This design was run with modified .lib files in place of the original ASAP7 PDK's. Gate delays, capacitances and power were changed (see the excerpt below), so these are not the results of the original ASAP7. The PDK's .lef, .gds and wire RC files are unchanged.

===== src/rtl/uart_pkg.sv =====
// ---------------------------------------------------------------------------
// uart_pkg -- shared definitions for the UART receiver.
//   DATA_W             : number of data bits per frame (8)
//   uart_state_t       : FSM state encoding type, with ST_* constants
//   calc_clks_per_bit  : integer floor of clk_freq / baud_rate
//   calc_cnt_width     : width of a counter that must hold clks-1
// Optional feature macro: UART_RX_PARITY_EN (adds the PARITY state).
// ---------------------------------------------------------------------------
package uart_pkg;

    localparam int DATA_W = 8;

    typedef logic [2:0] uart_state_t;

    localparam uart_state_t ST_IDLE   = 3'd0;
    localparam uart_state_t ST_START  = 3'd1;
    localparam uart_state_t ST_DATA   = 3'd2;
`ifdef UART_RX_PARITY_EN
    localparam uart_state_t ST_PARITY = 3'd3;
`endif
    localparam uart_state_t ST_STOP   = 3'd4;

    function automatic int calc_clks_per_bit(input int clk_freq, input int baud_rate);
        return clk_freq / baud_rate;
    endfunction

    // A counter counting 0..clks-1 never needs fewer than one bit.
    function automatic int calc_cnt_width(input int clks);
        if (clks > 1) begin
            return $clog2(clks);
        end else begin
            return 1;
        end
    endfunction

endpackage


===== src/rtl/uart_rx_if.sv =====
// ---------------------------------------------------------------------------
// uart_rx_if -- serial line and result signals of the UART receiver.
//   rx           : serial line into the receiver, idle high
//   rx_data      : last correctly received byte
//   rx_done_flag : one-cycle pulse, new byte valid on rx_data
//   frame_err    : one-cycle pulse, stop bit sampled low
//   parity_err   : one-cycle pulse, parity mismatch (UART_RX_PARITY_EN only)
// master = line driver / result consumer, slave = the receiver.
// ---------------------------------------------------------------------------
interface uart_rx_if;
    import uart_pkg::*;

    logic              rx;
    logic [DATA_W-1:0] rx_data;
    logic              rx_done_flag;
    logic              frame_err;
    logic              parity_err;

    modport master (
        output rx,
        input  rx_data,
        input  rx_done_flag,
        input  frame_err,
        input  parity_err
    );

    modport slave (
        input  rx,
        output rx_data,
        output rx_done_flag,
        output frame_err,
        output parity_err
    );

endinterface


===== src/rtl/uart_rx_sync.sv =====
// ---------------------------------------------------------------------------
// uart_rx_sync -- two-flop synchronizer for the asynchronous rx line.
//   clk : system clock
//   rst : synchronous active-high reset (flops reset to 1 = idle line)
//   d   : asynchronous input
//   q   : synchronized output
// ---------------------------------------------------------------------------
module uart_rx_sync (
    input  logic clk,
    input  logic rst,
    input  logic d,
    output logic q
);

    logic s1_d, s1_q;
    logic s2_d, s2_q;

    // Next-state of the two synchronizer stages.
    always_comb begin
        s1_d = d;
        s2_d = s1_q;
    end

    // Synchronizer stage registers.
    always_ff @(posedge clk) begin
        if (rst) begin
            s1_q <= 1'b1;
            s2_q <= 1'b1;
        end else begin
            s1_q <= s1_d;
            s2_q <= s2_d;
        end
    end

    assign q = s2_q;

endmodule


===== src/rtl/uart_rx.sv =====
// ---------------------------------------------------------------------------
// uart_rx -- UART receiver, 8N1 (or 8E1 with UART_RX_PARITY_EN defined).
//   Parameters: CLK_FREQ (Hz), BAUD_RATE (baud)
//   clk  : system clock, all logic on posedge
//   rst  : synchronous active-high reset
//   bus  : uart_rx_if.slave (rx in; rx_data, rx_done_flag, frame_err,
//          parity_err out, all outputs registered)
// Macro UART_RX_PARITY_EN: adds an even-parity bit between data and stop.
// ---------------------------------------------------------------------------
module uart_rx #(
    parameter int CLK_FREQ  = 50_000_000,
    parameter int BAUD_RATE = 115200
) (
    input  logic     clk,
    input  logic     rst,
    uart_rx_if.slave bus
);
    import uart_pkg::*;

    localparam int CLKS_PER_BIT = calc_clks_per_bit(CLK_FREQ, BAUD_RATE);
    localparam int CNT_W        = calc_cnt_width(CLKS_PER_BIT);
    localparam int HALF_M1      = (CLKS_PER_BIT / 2 > 0) ? (CLKS_PER_BIT / 2 - 1) : 0;

    localparam logic [CNT_W-1:0] HALF_LAST = CNT_W'(HALF_M1);
    localparam logic [CNT_W-1:0] BIT_LAST  = CNT_W'(CLKS_PER_BIT - 1);

    logic              rx_s;
    logic              fell_s;
    uart_state_t       state_d, state_q;
    logic [CNT_W-1:0]  cnt_d, cnt_q;
    logic [2:0]        bit_d, bit_q;
    logic [DATA_W-1:0] shift_d, shift_q;
    logic              prev_d, prev_q;
    logic [1:0]        settle_d, settle_q;
    logic [DATA_W-1:0] rx_data_d, rx_data_q;
    logic              done_d, done_q;
    logic              ferr_d, ferr_q;
`ifdef UART_RX_PARITY_EN
    logic              par_d, par_q;
    logic              perr_d, perr_q;
`endif

    uart_rx_sync u_sync (
        .clk (clk),
        .rst (rst),
        .d   (bus.rx),
        .q   (rx_s)
    );

    // A start edge needs the line to have been seen high (after the
    // synchronizer has flushed its reset value) and now to be low.
    assign fell_s = prev_q & ~rx_s;

    // Receiver FSM, bit timing and output pulse generation.
    always_comb begin
        state_d   = state_q;
        cnt_d     = cnt_q;
        bit_d     = bit_q;
        shift_d   = shift_q;
        rx_data_d = rx_data_q;
        done_d    = 1'b0;
        ferr_d    = 1'b0;
        settle_d  = {settle_q[0], 1'b1};
`ifdef UART_RX_PARITY_EN
        par_d     = par_q;
        perr_d    = 1'b0;
`endif
        // Until two cycles after reset the synchronizer shows its reset
        // value, not the line, so it must not count as "seen high".
        if (settle_q[1]) begin
            prev_d = rx_s;
        end else begin
            prev_d = 1'b0;
        end

        case (state_q)
            ST_IDLE: begin
                if (fell_s) begin
                    state_d = ST_START;
                    cnt_d   = '0;
                end else begin
                    state_d = ST_IDLE;
                end
            end
            ST_START: begin
                if (cnt_q == HALF_LAST) begin
                    cnt_d = '0;
                    bit_d = 3'd0;
                    if (!rx_s) begin
                        state_d = ST_DATA;
                    end else begin
                        state_d = ST_IDLE;
                    end
                end else begin
                    cnt_d = cnt_q + CNT_W'(1);
                end
            end
            ST_DATA: begin
                if (cnt_q == BIT_LAST) begin
                    cnt_d   = '0;
                    shift_d = {rx_s, shift_q[DATA_W-1:1]};
                    if (bit_q == 3'd7) begin
`ifdef UART_RX_PARITY_EN
                        state_d = ST_PARITY;
`else
                        state_d = ST_STOP;
`endif
                    end else begin
                        bit_d = bit_q + 3'd1;
                    end
                end else begin
                    cnt_d = cnt_q + CNT_W'(1);
                end
            end
`ifdef UART_RX_PARITY_EN
            ST_PARITY: begin
                if (cnt_q == BIT_LAST) begin
                    cnt_d   = '0;
                    par_d   = rx_s;
                    state_d = ST_STOP;
                end else begin
                    cnt_d = cnt_q + CNT_W'(1);
                end
            end
`endif
            ST_STOP: begin
                if (cnt_q == BIT_LAST) begin
                    cnt_d   = '0;
                    state_d = ST_IDLE;
                    if (rx_s) begin
                        rx_data_d = shift_q;
                        done_d    = 1'b1;
                    end else begin
                        ferr_d    = 1'b1;
                    end
`ifdef UART_RX_PARITY_EN
                    // Even parity: data bits plus parity bit XOR to 0.
                    perr_d = ^{shift_q, par_q};
`endif
                end else begin
                    cnt_d = cnt_q + CNT_W'(1);
                end
            end
            default: begin
                state_d = ST_IDLE;
                cnt_d   = '0;
            end
        endcase
    end

    // State, datapath and output registers.
    always_ff @(posedge clk) begin
        if (rst) begin
            state_q   <= ST_IDLE;
            cnt_q     <= '0;
            bit_q     <= 3'd0;
            shift_q   <= 8'h00;
            prev_q    <= 1'b0;
            settle_q  <= 2'b00;
            rx_data_q <= 8'h00;
            done_q    <= 1'b0;
            ferr_q    <= 1'b0;
`ifdef UART_RX_PARITY_EN
            par_q     <= 1'b0;
            perr_q    <= 1'b0;
`endif
        end else begin
            state_q   <= state_d;
            cnt_q     <= cnt_d;
            bit_q     <= bit_d;
            shift_q   <= shift_d;
            prev_q    <= prev_d;
            settle_q  <= settle_d;
            rx_data_q <= rx_data_d;
            done_q    <= done_d;
            ferr_q    <= ferr_d;
`ifdef UART_RX_PARITY_EN
            par_q     <= par_d;
            perr_q    <= perr_d;
`endif
        end
    end

    assign bus.rx_data      = rx_data_q;
    assign bus.rx_done_flag = done_q;
    assign bus.frame_err    = ferr_q;
`ifdef UART_RX_PARITY_EN
    assign bus.parity_err   = perr_q;
`else
    assign bus.parity_err   = 1'b0;
`endif

endmodule


===== src/flat_wrapper.sv =====
// flat-port wrapper written by rule: the top's interface ports become plain ports
module uart_rx_flat import uart_pkg::*;
#(
    parameter int CLK_FREQ  = 50_000_000,
    parameter int BAUD_RATE = 115200
)
  (clk, rst, bus_rx, bus_rx_data, bus_rx_done_flag, bus_frame_err, bus_parity_err);
  uart_rx_if bus_i ();
  input  logic clk;
  input  logic rst;
  input wire logic [$bits(bus_i.rx)-1:0] bus_rx;
  output wire logic [$bits(bus_i.rx_data)-1:0] bus_rx_data;
  output wire logic [$bits(bus_i.rx_done_flag)-1:0] bus_rx_done_flag;
  output wire logic [$bits(bus_i.frame_err)-1:0] bus_frame_err;
  output wire logic [$bits(bus_i.parity_err)-1:0] bus_parity_err;
  assign bus_i.rx = bus_rx;
  assign bus_rx_data = bus_i.rx_data;
  assign bus_rx_done_flag = bus_i.rx_done_flag;
  assign bus_frame_err = bus_i.frame_err;
  assign bus_parity_err = bus_i.parity_err;
  uart_rx #(.CLK_FREQ(CLK_FREQ), .BAUD_RATE(BAUD_RATE)) u_core (.clk(clk), .rst(rst), .bus(bus_i));
endmodule

===== config.mk =====
export PLATFORM = asap7
export DESIGN_NAME = uart_rx_flat
export DESIGN_NICKNAME = d
export VERILOG_FILES = /design/src/rtl/uart_pkg.sv /design/src/rtl/uart_rx_if.sv /design/src/rtl/uart_rx_sync.sv /design/src/rtl/uart_rx.sv /design/src/flat_wrapper.sv
export SDC_FILE = /design/constraint.sdc
export NUM_CORES = 1
export LEC_CHECK = 0
export ABC_AREA = 1
export BC_NLDM_LIB_FILES = /design/modified/asap7sc7p5t_AO_RVT_FF_nldm_211120.lib /design/modified/asap7sc7p5t_INVBUF_RVT_FF_nldm_220122.lib /design/modified/asap7sc7p5t_OA_RVT_FF_nldm_211120.lib /design/modified/asap7sc7p5t_SIMPLE_RVT_FF_nldm_211120.lib /design/modified/asap7sc7p5t_SEQ_RVT_FF_nldm_220123.lib
export BUFFER_PORTS_ARGS = -buffer_cell BUFx2_ASAP7_75t_R
export CORE_UTILIZATION = 63
export CORNER = BC
export DETAILED_ROUTE_END_ITERATION = 8
export GPL_TIMING_DRIVEN = 0
export PLACE_DENSITY_LB_ADDON = 0.2
export SLEW_MARGIN = 0
export SYNTH_ARGS = -nofsm -noshare
export SYNTH_HDL_FRONTEND = slang
export SYNTH_SLANG_ARGS = --single-unit
export TNS_END_PERCENT = 10

===== constraint.sdc =====
# times in ps, capacitances in fF
create_clock -name clk -period 240 [get_ports clk]
set_input_delay 12 -clock clk [delete_from_list [all_inputs] [get_ports clk]]
set_output_delay 12 -clock clk [all_outputs]
set_load 2 [all_outputs]

===== asap7_excerpts/config.mk =====
# Some lines of asap7/config.mk
# A value set with ?= is a default, which the design's own settings replace.
export DONT_USE_CELLS          = *x1p*_ASAP7* *xp*_ASAP7*
export DONT_USE_CELLS          += SDF* ICG*
export PLACE_DENSITY ?= 0.60
export MIN_ROUTING_LAYER       ?= M2
export MIN_CLK_ROUTING_LAYER   ?= M4
export MAX_ROUTING_LAYER       ?= M7

===== asap7_excerpts/tech.lef =====
# Some lines of asap7/lef/asap7_tech_1x_201209.lef
LAYER M1
  TYPE ROUTING ;
  DIRECTION VERTICAL ;
  PITCH 0.036 ;
  WIDTH 0.018 ;
END M1
LAYER M2
  TYPE ROUTING ;
  DIRECTION HORIZONTAL ;
  WIDTH 0.018 ;
  PITCH 0.045 0.036 ;
END M2
LAYER M3
  TYPE ROUTING ;
  DIRECTION VERTICAL ;
  PITCH 0.036 ;
  WIDTH 0.018 ;
END M3
LAYER M4
  TYPE ROUTING ;
  DIRECTION HORIZONTAL ;
  PITCH 0.048 ;
  WIDTH 0.024 ;
END M4
LAYER M5
  TYPE ROUTING ;
  DIRECTION VERTICAL ;
  PITCH 0.048 ;
  WIDTH 0.024 ;
END M5
LAYER M6
  TYPE ROUTING ;
  DIRECTION HORIZONTAL ;
  PITCH 0.064 ;
  WIDTH 0.032 ;
END M6
LAYER M7
  TYPE ROUTING ;
  DIRECTION VERTICAL ;
  PITCH 0.064 ;
  WIDTH 0.032 ;
  TYPE ROUTING ;
  DIRECTION VERTICAL ;
END M7
# Some lines of asap7/lef/asap7sc7p5t_28_R_1x_220121a.lef
SITE asap7sc7p5t
  CLASS CORE ;
  SIZE 0.054 BY 0.270 ;
END asap7sc7p5t

===== asap7_excerpts/setRC.tcl =====
# Some lines of asap7/setRC.tcl
# Resistance in kohm and capacitance in fF, per um of wire. Final timing uses extracted values instead.
set_layer_rc -layer M2 -resistance 4.62311E-02 -capacitance 1.84542E-01
set_layer_rc -layer M3 -resistance 3.63251E-02 -capacitance 1.53955E-01
set_layer_rc -layer M4 -resistance 2.03083E-02 -capacitance 1.89434E-01
set_layer_rc -layer M5 -resistance 1.93005E-02 -capacitance 1.71593E-01
set_layer_rc -layer M6 -resistance 1.18619E-02 -capacitance 1.76146E-01
set_layer_rc -layer M7 -resistance 1.25311E-02 -capacitance 1.47030E-01
set_wire_rc -signal -resistance 3.23151E-02 -capacitance 1.73323E-01
set_wire_rc -clock -resistance 5.13971E-02 -capacitance 1.44549E-01

===== asap7_excerpts/modified/cells.lib =====
/* Modified .lib (not the original ASAP7 values) */
/* An excerpt, not the whole library; the values are the modified ones that the flow read. Cells:
   for some kinds of gate, the type with the most total area after synthesis of the first run. It
   also covers part of the worst setup path after synthesis of the first run. Some of that path's
   arcs have their delay table, with only the index points near the path's slews and loads. The
   other tables are samples, cut to their first index points. All files have the units and
   conditions of the first. Everything else is left out. */
/* /design/modified/asap7sc7p5t_AO_RVT_FF_nldm_211120.lib (modified) */
library (asap7sc7p5t_AO_RVT_FF_nldm_211120) {
  delay_model : table_lookup;
  capacitive_load_unit (1,ff);
  leakage_power_unit : "1pW";
  time_unit : "1ps";
  voltage_unit : "1V";
  nom_voltage : 0.77;
  lu_table_template (delay_template_7x7_x1) {
    variable_1 : input_net_transition;
    variable_2 : total_output_net_capacitance;
  }
  cell (AO21x1_ASAP7_75t_R) {
    area : 0.08748;
    leakage_power () {
      value : 208.318;
    }
    pin (Y) {
      direction : output;
      function : "(A1 * A2) + (B)";
      timing () {
        related_pin : "A1";
        timing_sense : positive_unate;
        timing_type : combinational;
        cell_rise (delay_template_7x7_x1) {
          index_1 ("5, 10");
          index_2 ("0.72, 1.44, 2.88");
          values ( \
            "12.1824, 14.4298, 18.4553", \
            "13.0499, 15.3009, 19.321" \
          );
        }
      }
    }
    pin (A1) {
      direction : input;
      capacitance : 0.558007;
    }
    pin (A2) {
      direction : input;
      capacitance : 0.570756;
    }
    pin (B) {
      direction : input;
      capacitance : 0.571017;
    }
  }
}
/* /design/modified/asap7sc7p5t_INVBUF_RVT_FF_nldm_220122.lib (modified) */
library (asap7sc7p5t_INVBUF_RVT_FF_nldm_211120) {
  lu_table_template (delay_template_7x7_x1) {
    variable_1 : input_net_transition;
    variable_2 : total_output_net_capacitance;
  }
  cell (BUFx2_ASAP7_75t_R) {
    area : 0.0729;
    leakage_power () {
      value : 241.801;
    }
    pin (Y) {
      direction : output;
      function : "A";
      timing () {
        related_pin : "A";
        timing_sense : positive_unate;
        timing_type : combinational;
        cell_rise (delay_template_7x7_x1) {
          index_1 ("5, 10");
          index_2 ("1.44, 2.88, 5.76");
          values ( \
            "7.57147, 8.93602, 11.3557", \
            "8.48125, 9.84232, 12.2634" \
          );
        }
      }
    }
    pin (A) {
      direction : input;
      capacitance : 0.438552;
    }
  }
  cell (INVx1_ASAP7_75t_R) {
    area : 0.04374;
    leakage_power () {
      value : 93.2823;
    }
    pin (Y) {
      direction : output;
      function : "!A";
      timing () {
        related_pin : "A";
        timing_sense : negative_unate;
        timing_type : combinational;
        cell_rise (delay_template_7x7_x1) {
          index_1 ("5, 10");
          index_2 ("0.72, 1.44");
          values ( \
            "3.80956, 5.2581", \
            "4.89367, 6.49158" \
          );
        }
      }
    }
    pin (A) {
      direction : input;
      capacitance : 0.656367;
    }
  }
}
/* /design/modified/asap7sc7p5t_OA_RVT_FF_nldm_211120.lib (modified) */
library (asap7sc7p5t_OA_RVT_FF_nldm_211120) {
  lu_table_template (delay_template_7x7_x1) {
    variable_1 : input_net_transition;
    variable_2 : total_output_net_capacitance;
  }
  power_lut_template (power_template_7x7_x1) {
    variable_1 : input_transition_time;
    variable_2 : total_output_net_capacitance;
  }
  cell (OAI21x1_ASAP7_75t_R) {
    area : 0.11664;
    leakage_power () {
      value : 141.025;
    }
    pin (Y) {
      direction : output;
      function : "(!A1 * !A2) + (!B)";
      timing () {
        related_pin : "A1";
        timing_sense : negative_unate;
        timing_type : combinational;
        cell_rise (delay_template_7x7_x1) {
          index_1 ("5, 10");
          index_2 ("0.72, 1.44");
          values ( \
            "4.57446, 5.72402", \
            "5.47771, 6.60924" \
          );
        }
      }
      internal_power () {
        related_pin : "B";
        when : "(!A1 * A2)";
        rise_power (power_template_7x7_x1) {
          index_1 ("5, 10");
          index_2 ("0.72, 1.44, 2.88");
          values ( \
            "0.376598, 0.38388, 0.394008", \
            "0.367874, 0.372268, 0.381552" \
          );
        }
      }
    }
    pin (A1) {
      direction : input;
      capacitance : 0.978976;
    }
    pin (A2) {
      direction : input;
      capacitance : 0.852347;
    }
    pin (B) {
      direction : input;
      capacitance : 1.08932;
    }
  }
}
/* /design/modified/asap7sc7p5t_SIMPLE_RVT_FF_nldm_211120.lib (modified) */
library (asap7sc7p5t_SIMPLE_RVT_FF_nldm_250407) {
  lu_table_template (delay_template_7x7) {
    variable_1 : input_net_transition;
    variable_2 : total_output_net_capacitance;
  }
  power_lut_template (power_template_7x7) {
    variable_1 : input_transition_time;
    variable_2 : total_output_net_capacitance;
  }
  cell (AND2x4_ASAP7_75t_R) {
    area : 0.1458;
    pin (Y) {
      direction : output;
      function : "(A * B)";
      timing () {
        related_pin : "A";
        timing_sense : positive_unate;
        timing_type : combinational;
        cell_fall (delay_template_7x7) {
          index_1 ("5, 10, 20");
          index_2 ("2.88, 5.76, 11.52");
          values ( \
            "14.2719, 16.503, 20.3198", \
            "15.9704, 18.202, 22.021", \
            "19.2737, 21.5035, 25.3264" \
          );
        }
      }
    }
    pin (A) {
      direction : input;
      capacitance : 0.789803;
    }
    pin (B) {
      direction : input;
      capacitance : 0.76111;
    }
  }
  cell (AND3x1_ASAP7_75t_R) {
    area : 0.08748;
    cell_leakage_power : 116.713;
    leakage_power () {
      value : 116.713;
    }
    pin (Y) {
      direction : output;
      function : "(A * B * C)";
    }
    pin (A) {
      direction : input;
      capacitance : 0.457325;
    }
    pin (B) {
      direction : input;
      capacitance : 0.428713;
    }
    pin (C) {
      direction : input;
      capacitance : 0.451792;
    }
  }
  cell (NAND2x1_ASAP7_75t_R) {
    area : 0.08748;
    cell_leakage_power : 140.204;
    leakage_power () {
      value : 140.204;
    }
    pin (Y) {
      direction : output;
      function : "(!A) + (!B)";
    }
    pin (A) {
      direction : input;
      capacitance : 0.873974;
    }
    pin (B) {
      direction : input;
      capacitance : 0.875246;
    }
  }
  cell (NAND2x2_ASAP7_75t_R) {
    area : 0.1458;
    pin (Y) {
      direction : output;
      function : "(!A) + (!B)";
      timing () {
        related_pin : "B";
        timing_sense : negative_unate;
        timing_type : combinational;
        cell_rise (delay_template_7x7) {
          index_1 ("5, 10, 20");
          index_2 ("5.76, 11.52");
          values ( \
            "10.1951, 16.5376", \
            "11.5222, 17.907", \
            "14.2828, 20.6886" \
          );
        }
      }
    }
    pin (A) {
      direction : input;
      capacitance : 1.70026;
    }
    pin (B) {
      direction : input;
      capacitance : 1.79963;
    }
  }
  cell (NOR2x1_ASAP7_75t_R) {
    area : 0.08748;
    cell_leakage_power : 101.838;
    leakage_power () {
      value : 101.838;
    }
    pin (Y) {
      direction : output;
      function : "(!A * !B)";
      internal_power () {
        related_pin : "B";
        rise_power (power_template_7x7) {
          index_1 ("5, 10");
          index_2 ("0.72, 1.44, 2.88");
          values ( \
            "0.536155, 0.548545, 0.558511", \
            "0.522379, 0.532654, 0.546196" \
          );
        }
      }
    }
    pin (A) {
      direction : input;
      capacitance : 0.904235;
    }
    pin (B) {
      direction : input;
      capacitance : 0.916478;
    }
  }
  cell (NOR2x2_ASAP7_75t_R) {
    area : 0.1458;
    pin (Y) {
      direction : output;
      function : "(!A * !B)";
      timing () {
        related_pin : "A";
        timing_sense : negative_unate;
        timing_type : combinational;
        cell_fall (delay_template_7x7) {
          index_1 ("20, 40");
          index_2 ("2.88, 5.76");
          values ( \
            "9.2442, 11.9904", \
            "11.934, 15.4973" \
          );
        }
      }
      timing () {
        related_pin : "B";
        timing_sense : negative_unate;
        timing_type : combinational;
        cell_fall (delay_template_7x7) {
          index_1 ("10, 20, 40, 80");
          index_2 ("5.76, 11.52, 23.04");
          values ( \
            "9.02538, 13.877, 23.4459", \
            "11.1802, 16.1021, 25.7037", \
            "14.2944, 20.3938, 30.2574", \
            "18.4763, 26.5242, 38.8198" \
          );
        }
      }
    }
    pin (A) {
      direction : input;
      capacitance : 1.7499;
    }
    pin (B) {
      direction : input;
      capacitance : 1.84806;
    }
  }
  cell (OR2x2_ASAP7_75t_R) {
    area : 0.08748;
    cell_leakage_power : 283.017;
    leakage_power () {
      value : 283.017;
    }
    pin (Y) {
      direction : output;
      function : "(A) + (B)";
      timing () {
        related_pin : "A";
        timing_sense : positive_unate;
        timing_type : combinational;
        cell_rise (delay_template_7x7) {
          index_1 ("5, 10, 20");
          index_2 ("1.44, 2.88, 5.76");
          values ( \
            "14.2837, 16.639, 20.7911", \
            "15.8444, 18.1936, 22.3534", \
            "18.7859, 21.135, 25.2838" \
          );
        }
      }
    }
    pin (A) {
      direction : input;
      capacitance : 0.396142;
    }
    pin (B) {
      direction : input;
      capacitance : 0.394709;
    }
  }
  cell (TIELOx1_ASAP7_75t_R) {
    area : 0.04374;
    cell_leakage_power : 3.61899;
    leakage_power () {
      value : 3.61899;
    }
    pin (L) {
      direction : output;
      function : "0";
    }
  }
  cell (XOR2x2_ASAP7_75t_R) {
    area : 0.16038;
    cell_leakage_power : 320.172;
    leakage_power () {
      value : 320.172;
    }
    pin (Y) {
      direction : output;
      function : "(A * !B) + (!A * B)";
      timing () {
        related_pin : "A";
        timing_sense : non_unate;
        timing_type : combinational;
        cell_rise (delay_template_7x7) {
          index_1 ("5, 10");
          index_2 ("1.44, 2.88, 5.76");
          values ( \
            "21.1238, 23.4879, 27.5124", \
            "22.4656, 24.8335, 28.8571" \
          );
        }
      }
    }
    pin (A) {
      direction : input;
      capacitance : 0.926118;
    }
    pin (B) {
      direction : input;
      capacitance : 1.00602;
    }
  }
}
/* /design/modified/asap7sc7p5t_SEQ_RVT_FF_nldm_220123.lib (modified) */
library (asap7sc7p5t_SEQ_RVT_FF_nldm_220123) {
  lu_table_template (delay_template_7x7) {
    variable_1 : input_net_transition;
    variable_2 : total_output_net_capacitance;
  }
  power_lut_template (passive_power_template_7x1) {
    variable_1 : input_transition_time;
  }
  cell (DFFHQNx1_ASAP7_75t_R) {
    area : 0.2916;
    leakage_power () {
      value : 381.266;
    }
    pin (QN) {
      direction : output;
      function : "IQN";
      timing () {
        related_pin : "CLK";
        timing_sense : non_unate;
        timing_type : rising_edge;
        cell_rise (delay_template_7x7) {
          index_1 ("5, 10, 20");
          index_2 ("1.44, 2.88, 5.76");
          values ( \
            "31.1524, 35.7276, 43.3856", \
            "32.4402, 37.0206, 44.6958", \
            "34.629, 39.2034, 46.8626" \
          );
        }
      }
    }
    pin (CLK) {
      direction : input;
      capacitance : 0.52201;
      internal_power () {
        when : "(!D * !QN)";
        fall_power (passive_power_template_7x1) {
          index_1 ("5, 10");
          values ( \
            "0.627747, 0.62268" \
          );
        }
      }
    }
    pin (D) {
      direction : input;
      capacitance : 0.62135;
    }
    ff (IQN,IQNN) {
      clocked_on : "CLK";
      next_state : "!D";
    }
  }
}

Results with the modified .lib:
[Word-level counts from Yosys, hierarchy flattened]
Index checks and enable logic that the tools add are counted.
Word-level totals
  bits of input ports: 3
  register bits after elaboration: 38
  output and inout port bits: 11
  word-level logic and storage cells: 58
Cells by class
  add/subtract/negate cells: 2
  equal/unequal tests: 12
  reduce and logical (&&, ||, !) cells: 9
  muxes and demuxes: 18
  bitwise operators: 5
Operator list (number)
  $mux 9: 3
  $pmux 9 s3: 1
  $mux 3: 7
  $pmux 3 s4: 1
  $ne 2x1->1 const B: 5
  $add 9x1->9 const B: 1
  $eq 9x8->1 const B: 1
  $eq 9x9->1 const B: 1
  $reduce_and 4->1: 2
  $eq 3x3->1 const B: 2
  $pmux 3 s2: 1
  $mux 1: 4
  $not 1->1: 4
  $reduce_or 2->1: 2
  $add 3x1->3 const B: 1
  $eq 3x1->1 const B: 1
  $eq 3x2->1 const B: 1
  $logic_not 3->1: 1
  $reduce_and 3->1: 1
  $reduce_or 3->1: 1
  $mux 2: 1
  $ne 2x2->1 const B: 1
  $reduce_and 2->1: 1
  $reduce_bool 2->1: 1
  $and 1x1->1: 1

[Depth between registers and ports, before layout]
Gate-level depths: netlist of the first run.
  depth after elaboration: 4
  mapped depth: 10
  gate-level depth less buffers: 9

[Hierarchy]
From an unflattened synthesis of the first run, not the netlist that was laid out.
Unflattened totals
  cell total of the unflattened synthesis: 250
  area, all modules: 32.543 um^2
Modules (own cells, without submodules)
  uart_rx: cells each 243, area an instance 31.566 um^2, times used 1, seq. area each 10.498 um^2
  uart_rx_sync: cells each 7, area an instance 0.977 um^2, times used 1, seq. area each 0.583 um^2

[Worst setup path before layout of the first run]
No wires, ideal clock.
  path type: register to register
  start: register u_core.cnt_q[4]
  end: register u_core.done_q, in the netlist u_core.bus.rx_done_flag
  library setup time: 4.6 ps
  setup slack: 116.0 ps
  required time: 235.4 ps
  clock period less this slack: 124.0 ps
  path buffers: 0
  data arrival time: 119.4 ps
  stages on the path, launching flop included: 7
  cell sequence: DFFHQNx1 NOR2x2 NAND3x2 NOR3x2 NAND2x2 NOR2x2 AND2x4
On the way
  cells in the longest elaborated chain, start to end: 3
RTL lines
  start, declared: line uart_rx.sv:30  | logic [CNT_W-1:0] cnt_d, cnt_q;
  start signal, assigned: line uart_rx.sv:169  | cnt_q <= cnt_d;
  $eq 9x9->1: line uart_rx.sv:127  | if (cnt_q == BIT_LAST) begin
  $not 1->1 (no line)
  $reduce_or 3->1 (no line)
  end signal, assigned: line uart_rx.sv:175  | done_q <= done_d;
  end, declared: line uart_rx.sv:36  | logic done_d, done_q;
Every way passes these cells.
A chain may end at the register's enable or synchronous reset.

[Worst setup path after layout of the first run]
Ends and elaborated chain as after synthesis.

[The excerpt's cells in the synthesized netlist of the first run]
Instances and area
  DFFHQNx1: number 38, total area 11.081 um^2
  OAI21x1: number 42, total area 4.899 um^2
  NOR2x1: number 41, total area 3.587 um^2
  INVx1: number 54, total area 2.362 um^2
  NAND2x1: number 16, total area 1.400 um^2
  AND3x1: number 10, total area 0.875 um^2
  BUFx2: number 9, total area 0.656 um^2
  NAND2x2: number 3, total area 0.437 um^2
  NOR2x2: number 3, total area 0.437 um^2
  XOR2x2: number 2, total area 0.321 um^2
  AND2x4: number 2, total area 0.292 um^2
  AO21x1: number 3, total area 0.262 um^2
  OR2x2: number 1, total area 0.087 um^2
  TIELOx1: number 1, total area 0.044 um^2
  other types (12): number 33, total area 5.059 um^2
  total: number 258, total area 31.799 um^2

[Cell delays on the worst setup path before layout of the first run]
No wires, ideal clock.
Start of the path
  path type: register to register
  launch clock arrival: 0.0 ps
Arcs
  DFFHQNx1: timing arc CLK to QN, transitions rise to rise, slew at the input 0.0 ps, fanout 4, output load 4.65 fF, arc delay 39.1 ps, output arrival 39.1 ps
  NOR2x2: timing arc A to Y, transitions rise to fall, slew at the input 30.0 ps, fanout 4, output load 4.88 fF, arc delay 12.8 ps, output arrival 51.9 ps
  NAND3x2: timing arc A to Y, transitions fall to rise, slew at the input 15.0 ps, fanout 1, output load 2.41 fF, arc delay 9.7 ps, output arrival 61.6 ps
  NOR3x2: timing arc A to Y, transitions rise to fall, slew at the input 17.6 ps, fanout 2, output load 2.24 fF, arc delay 7.9 ps, output arrival 69.5 ps
  NAND2x2: timing arc B to Y, transitions fall to rise, slew at the input 10.7 ps, fanout 9, output load 11.38 fF, arc delay 18.0 ps, output arrival 87.5 ps
  NOR2x2: timing arc B to Y, transitions rise to fall, slew at the input 32.4 ps, fanout 9, output load 7.59 fF, arc delay 14.9 ps, output arrival 102.4 ps
  AND2x4: timing arc A to Y, transitions fall to fall, slew at the input 18.5 ps, fanout 1, output load 0.62 fF, arc delay 17.0 ps, output arrival 119.4 ps
End of the path
  data arrival time: 119.4 ps
  required time: 235.4 ps
  setup slack: 116.0 ps

Results with the modified .lib:
==> results of run 1 <==
-- through the flow --
stage               hold slack [ps]  cell area [sq um]  power (uW)  cells  utilization [%]
detailed placement             17.3               34.1         235    321             68.7
floorplan                      10.3               31.8         233    258                -
global route                   1.74               35.9         456    333             72.3
global placement               16.8               34.1         235    321             68.7
finish                         2.78               35.9         448    333             72.3
CTS                            2.11               35.9         449    333             72.3
-- cell families after synthesis --
logic type,share of synthesized area [%]
and+or+nand+nor,36.4
buffers and inverters,10.2
AOI/OAI and AO/OA,16.9
DFF,34.8
xor gates and xnor gates,1.51
other,0.138
-- cell type report --
class                   count  area share [%]
plain buffers              10            2.07
clock buffers               8            4.10
inverters                  56            6.95
multi-input cells         153            48.6
flip-flops and latches     38            30.9
well taps                  52            4.23
tie cells                   1           0.122
repair buffers             15            3.05
-- report_power, final --
group | internal [uW] | leakage [uW] | switching, uW
registers | 206 | 0.0157 | 1.47
logic | 7.06 | 0.0291 | 14.2
clock network | 135 | 0.00378 | 84.1
total | 348 | 0.0486 | 99.7
-- worst reg2reg max path, delay by kind of cell (launching register included) --
kind          cells  stage delay [ps]
flops             1               44
simple gates      6               88
-- metal layers --
metal,vias to the layer above,global-route usage (%),part of all wire [%]
M4,12,2.52,7.0
M3,61,14.9,48
M2,1021,18.3,43
M1,831,-,-
M5,0,1.93,2.0
M7,-,0,0
M6,0,0,0
-- cell usage after synthesis, types with 2 or more instances --
cell type,n
NAND3x1,4
NOR2x2,3
OAI21x1,42
DFFHQNx1,38
INVx1,54
AO21x1,3
BUFx2,9
XOR2x2,2
AND3x1,10
NAND2x2,3
AND2x4,2
NAND2x1,16
NOR2x1,41
NOR3x1,19
-- path summary, 6_finish.rpt --
path	startpoint	end	slack (ps)	cells after the start
worst max-delay path	u_core.cnt_q[4]	u_core.bus.rx_done_flag	106	6
worst min-delay path	rst	u_core.u_sync.s1_q	3	4
worst max register to register	u_core.cnt_q[4]	u_core.bus.rx_done_flag	106	6
worst min register to register	u_core.u_sync.s1_q	u_core.u_sync.q	25	1
-- sequential cells by signal (all words and copies together), names as in the netlist --
register                 count
u_core.bus.rx_done_flag      1
u_core.cnt_q                 9
u_core.u_sync.q              1
u_core.prev_q                1
u_core.bit_q                 3
u_core.state_q               3
u_core.bus.rx_data           8
u_core.shift_q               8
u_core.bus.frame_err         1
u_core.u_sync.s1_q           1
u_core.settle_q              2
==> flow_summary.toml, run 1 <==
[status]
status = "finished, final reports clean"

[cts]
cts_sinks = 38
clock_path_buffers = 2
cts.clk_slew.worst_paths_ps = 17
clk_latency_ps = 22
htreeDepth = 2
cts_root_buffer = "BUFx2"
cts_setup_buffers = 0
ctsResizeCount = 0
cts_tree = "done"
numCtsBuffers = 5
cts_hold_buf = 4

[placement]
pre_cts_ws_ps = 108
dpl.hpwl_um = 350
io_buffer_count = 11
place_congestion = 0.511

[critical_path]
cp_slowest_cell = "DFFHQNx1"
critPathBufInv = 0
cpPeakStageDelay_ps = 44
crit_chain = "NOR2x2 > NAND3x2 > NOR3x2 > NAND2x2 > NOR2x2 > AND2x4"
critPathMaxFanout = 9
cp.arrival_ps = 154
critical_path_class = "register to register"
required_ps = 260
cp_common_cell = "NOR2x2"
critPathLaunchType = "register"
crit_family = "simple AND/OR/NAND/NOR gates"
critPathCaptureType = "register"

[synthesis]
synth_fp_nets = 261
synth_seq_cells = 38
ys_seq_area_share_pct = 34.8
synthCells = 258
syn_area_sq_um = 31.8
synthArstFlopShare_pct = 0
synth_area_leaders = "DFFHQNx1 35%, OAI21x1 15%, NOR2x1 11%"
yosys_warnings = 1
synth_top_area_share_pct = 34.8
synth_cell_type_count = 26
synth.avg_cell_area_sq_um = 0.123
yosys.area.top_type = "DFFHQNx1"
ys.flop_type = "DFFHQNx1"

[hold_path]
min_path_type = "primary input to register"

[route]
wl_per_cell_um = 1.36
vias = 1925
wl_m3_um = 217
first_pass_iters = 2
drt.antenna.violating_nets = 0
viasPerCell = 5.78
wl_m2_um = 194
wl_m4_um = 32
route.detailed.drc = 0
drt_iter0_drc = 22
drt_wl_total_um = 454

[grt]
grt_pass1_wl_um = 790
grt_pass1_vias = 1771
grt_max_degree = 13
gr-total-overflow = 0
track_usage_pct = 7.75

[sta]
fin_worst_skew_ps = 2.10
slew_viol_final = 0
rsz0062_at_grt = "false"
min_period_ps = 134
worst_slack_ps = 106
tns_ps = 0
hold_viol = 0
finalSetupViolations = 0
final.period_utilization_pct = 55.9
slew_headroom_pct = 88.8
fmax_mhz = 7450
tightestPinTransition_ps = 35.7

[finish]
nNetsFinal = 283
fill_cells = 269
diodes = 0
multi_input_area_sq_um = 17.4
ff_latch_area_sq_um = 11.1
final_common_cell = "INVx1"
area_growth_pct = 12.8
final_cell_mix = "54 x INVx1, 42 x OAI21x1, 41 x NOR2x1, 38 x DFFHQNx1, 29 x BUFx2"
drive_gt1_share_pct = 18.9

[die]
die-area_sq_um = 82.9
coreArea_sq_um = 49.7
die_h_um = 9.10
ios = 14
start_util_pct = 64.0
fp-row-count = 26
die_width_um = 9.10

[flow_run]
maxCapViolCount = 0

[power_and_ir_drop]
p_leak_uw = 0.0486
vdd_drop_max_v = 0.00524
power_density_nw_per_um2 = 12500
Note: power is estimated with default switching activity, not from simulation.
==> run 2: changes to the inputs <==
--- a/config.mk
+++ b/config.mk
@@ -8,7 +8,7 @@
 export ABC_AREA = 1
 export BC_NLDM_LIB_FILES = /design/modified/asap7sc7p5t_AO_RVT_FF_nldm_211120.lib /design/modified/asap7sc7p5t_INVBUF_RVT_FF_nldm_220122.lib /design/modified/asap7sc7p5t_OA_RVT_FF_nldm_211120.lib /design/modified/asap7sc7p5t_SIMPLE_RVT_FF_nldm_211120.lib /design/modified/asap7sc7p5t_SEQ_RVT_FF_nldm_220123.lib
 export BUFFER_PORTS_ARGS = -buffer_cell BUFx2_ASAP7_75t_R
-export CORE_UTILIZATION = 63
+export CORE_UTILIZATION = 55
 export CORNER = BC
 export DETAILED_ROUTE_END_ITERATION = 8
 export GPL_TIMING_DRIVEN = 0
==> constraint.sdc (replaced) <==
# times in ps, capacitances in fF
create_clock -name clk -period 110 [get_ports clk]
set_input_delay 5.5 -clock clk [delete_from_list [all_inputs] [get_ports clk]]
set_output_delay 5.5 -clock clk [all_outputs]
set_load 2 [all_outputs]
Results with the modified .lib:
==> flow_summary.toml, run 2 (same netlist as run 1, synthesis figures left out) <==
[status]
violations = "setup timing"
status = "finished, violations left"

[die]
die_width_um = 9.60
die_h_um = 9.60
fp-row-count = 27
die-area_sq_um = 92.2
coreArea_sq_um = 55.1
ios = 14
start_util_pct = 57.7

[sta]
min_period_ps = 114
fmax_mhz = 8760
tightestPinTransition_ps = 26.6
worst_slack_ps = -4.22
slew_headroom_pct = 91.7
slew_viol_final = 0
hold_slack_ps = 4.19
finalSetupViolations = 20
final.period_utilization_pct = 104
hold_viol = 0
fin_worst_skew_ps = 2.15
rsz0062_at_grt = "true"
tns_ps = -48.5

[finish]
fin_cells = 364
design_area_sq_um = 39.0
largest_reg_flops = 9
largest-register = "u_core.cnt_q"
area_growth_pct = 22.6
final_common_cell = "INVx1"
drive_gt1_share_pct = 31.0
diodes = 0
fill_cells = 302
nNetsFinal = 312
final_cell_mix = "48 x INVx1, 42 x OAI21x1, 41 x NOR2x1, 33 x DFFHQNx1, 30 x BUFx2"

[placement]
dpl.hpwl_um = 347
io_buffer_count = 11
placed_cells = 323
placed_area_sq_um = 34.4
pre_cts_ws_ps = -25.2
place_congestion = 0.504

[critical_path]
r2r_start = "u_core.cnt_q[1]"
critPathCaptureType = "register"
required_ps = 127
cp_slowest_cell = "DFFHQNx2"
cpPeakStageDelay_ps = 36
rrSetupSlack_ps = -4
reg2regPathDepth = 11
cp.arrival_ps = 131
critical_path_class = "register to register"
critPathMaxFanout = 4
worst_r2r_endpoint = "u_core.state_q[1]"
crit_chain = "BUFx6f > INVx2 > NOR2x1 > NAND2x1 > NOR3x1 > BUFx3 > OAI21x1 > OAI21x1 > INVx1 > OAI21x1 > INVx1"
cp_common_cell = "OAI21x1"
critPathLaunchType = "register"

[grt]
track_usage_pct = 7.29
grt_pass1_wl_um = 849
gr-total-overflow = 0
grt_pass1_vias = 1944
grt_max_degree = 13

[route]
wl_m4_um = 32
drt.antenna.violating_nets = 0
wl_m2_um = 213
vias = 2005
route.detailed.drc = 0
drt_wl_total_um = 488
drt_iter0_drc = 49
wl_per_cell_um = 1.34
wl_m3_um = 234
viasPerCell = 5.51
first_pass_iters = 2

[cts]
numCtsBuffers = 5
clock_path_buffers = 2
cts.clk_slew.worst_paths_ps = 17
htreeDepth = 2
cts_root_buffer = "BUFx2"
cts_sinks = 38
cts_tree = "done"
clk_latency_ps = 22

[power_and_ir_drop]
p_sw_share_pct = 25.7
power_frac_comb_pct = 6.4
pwr-share-seq_pct = 53.9
p_int_uw = 624
p_sw_uw = 216
power_density_nw_per_um2 = 21500
clockPowerShare_pct = 39.7
p_leak_uw = 0.0621
vdd_drop_max_v = 0.00638

[flow_run]
maxCapViolCount = 0

[hold_path]
hold_end = "u_core.settle_q[1]"
worstHoldStart = "rst"
min_path_type = "primary input to register"
hold_depth = 5
run 2: cell count changes in the layout (fill, tap and decap cells not counted), moves of 5 or more:
cell | before | now
BUFx3 | 1 | 20
BUFx6f | 0 | 9
DFFHQNx1 | 38 | 33
DFFHQNx2 | 0 | 5
INVx1 | 54 | 48
INVx2 | 1 | 8
run 2: worst max path at each step:
| stage | startpoint | end | slack, ps | depth (start not counted) |
|---|---|---|---|---|
| finish | u_core.cnt_q[1] | u_core.state_q[1] | -4 | 11 |
| global route | u_core.cnt_q[3] | u_core.state_q[1] | -8 | 11 |
| CTS | u_core.cnt_q[3] | u_core.state_q[1] | -5 | 11 |
| detailed placement | u_core.cnt_q[6] | u_core.bus.rx_done_flag | -25 | 7 |
| global placement | u_core.cnt_q[6] | u_core.bus.rx_done_flag | -24 | 7 |
| floorplan | u_core.cnt_q[6] | u_core.bus.rx_done_flag | -13 | 7 |
run 2: cell type report:
type / instances / area [sq um] / area share [%]
inverter: 56 / 2.61 / 6.70
tie: 1 / 0.0437 / 0.112
tap: 54 / 1.57 / 4.04
multi-input combinational: 153 / 17.8 / 45.6
sequential: 38 / 11.2 / 28.6
clock inverter: 2 / 0.117 / 0.299
clock buffer: 6 / 0.802 / 2.06
buffer: 10 / 0.875 / 2.24
timing repair buffer: 44 / 4.01 / 10.3
run 2: power by group through the flow:
stage / sequential [uW] / clock [uW] / combinational, uW
finish: 453 / 333 / 53.8
detailed placement: 469 / 0 / 44.9
global route: 452 / 352 / 56.2
floorplan: 469 / 0 / 39.3
global placement: 469 / 0 / 44.6
CTS: 452 / 338 / 53.1
run 2: timing repair:
| action | 4_1_cts | 5_1_grt |
|---|---|---|
| hold endpoints to repair | 3 | 0 |
| hold buffers | 6 | 0 |
| endpoints found under the setup margin | 32 | 31 |
| resized for setup | 12 | 5 |
| pin swaps | 14 | 12 |
| gates cloned | 1 | 0 |
| setup buffers | 20 | 6 |
run 2: through the flow:
stage,utilization (%),power (uW)
detailed placement,62.5,514
global route,70.7,860
finish,70.7,840
global placement,62.5,514
CTS,69.2,844
floorplan,-,508
run 2: metal layers:
layer	track usage, %	vias to the layer above	part of all wire (%)
M1	-	890	-
M2	17.2	1048	44
M3	14.1	56	48
M4	2.37	11	6.6
M5	1.72	0	1.6
M6	0	0	0
M7	0	-	0
run 2: critical path, delay by kind of cell, from the launching register on:
| kind | cells | cell delay (ps) |
|---|---|---|
| AOI/OAI and AO/OA | 3 | 19 |
| buffers and inverters | 5 | 30 |
| and+or+nand+nor | 3 | 23 |
| DFF | 1 | 36 |
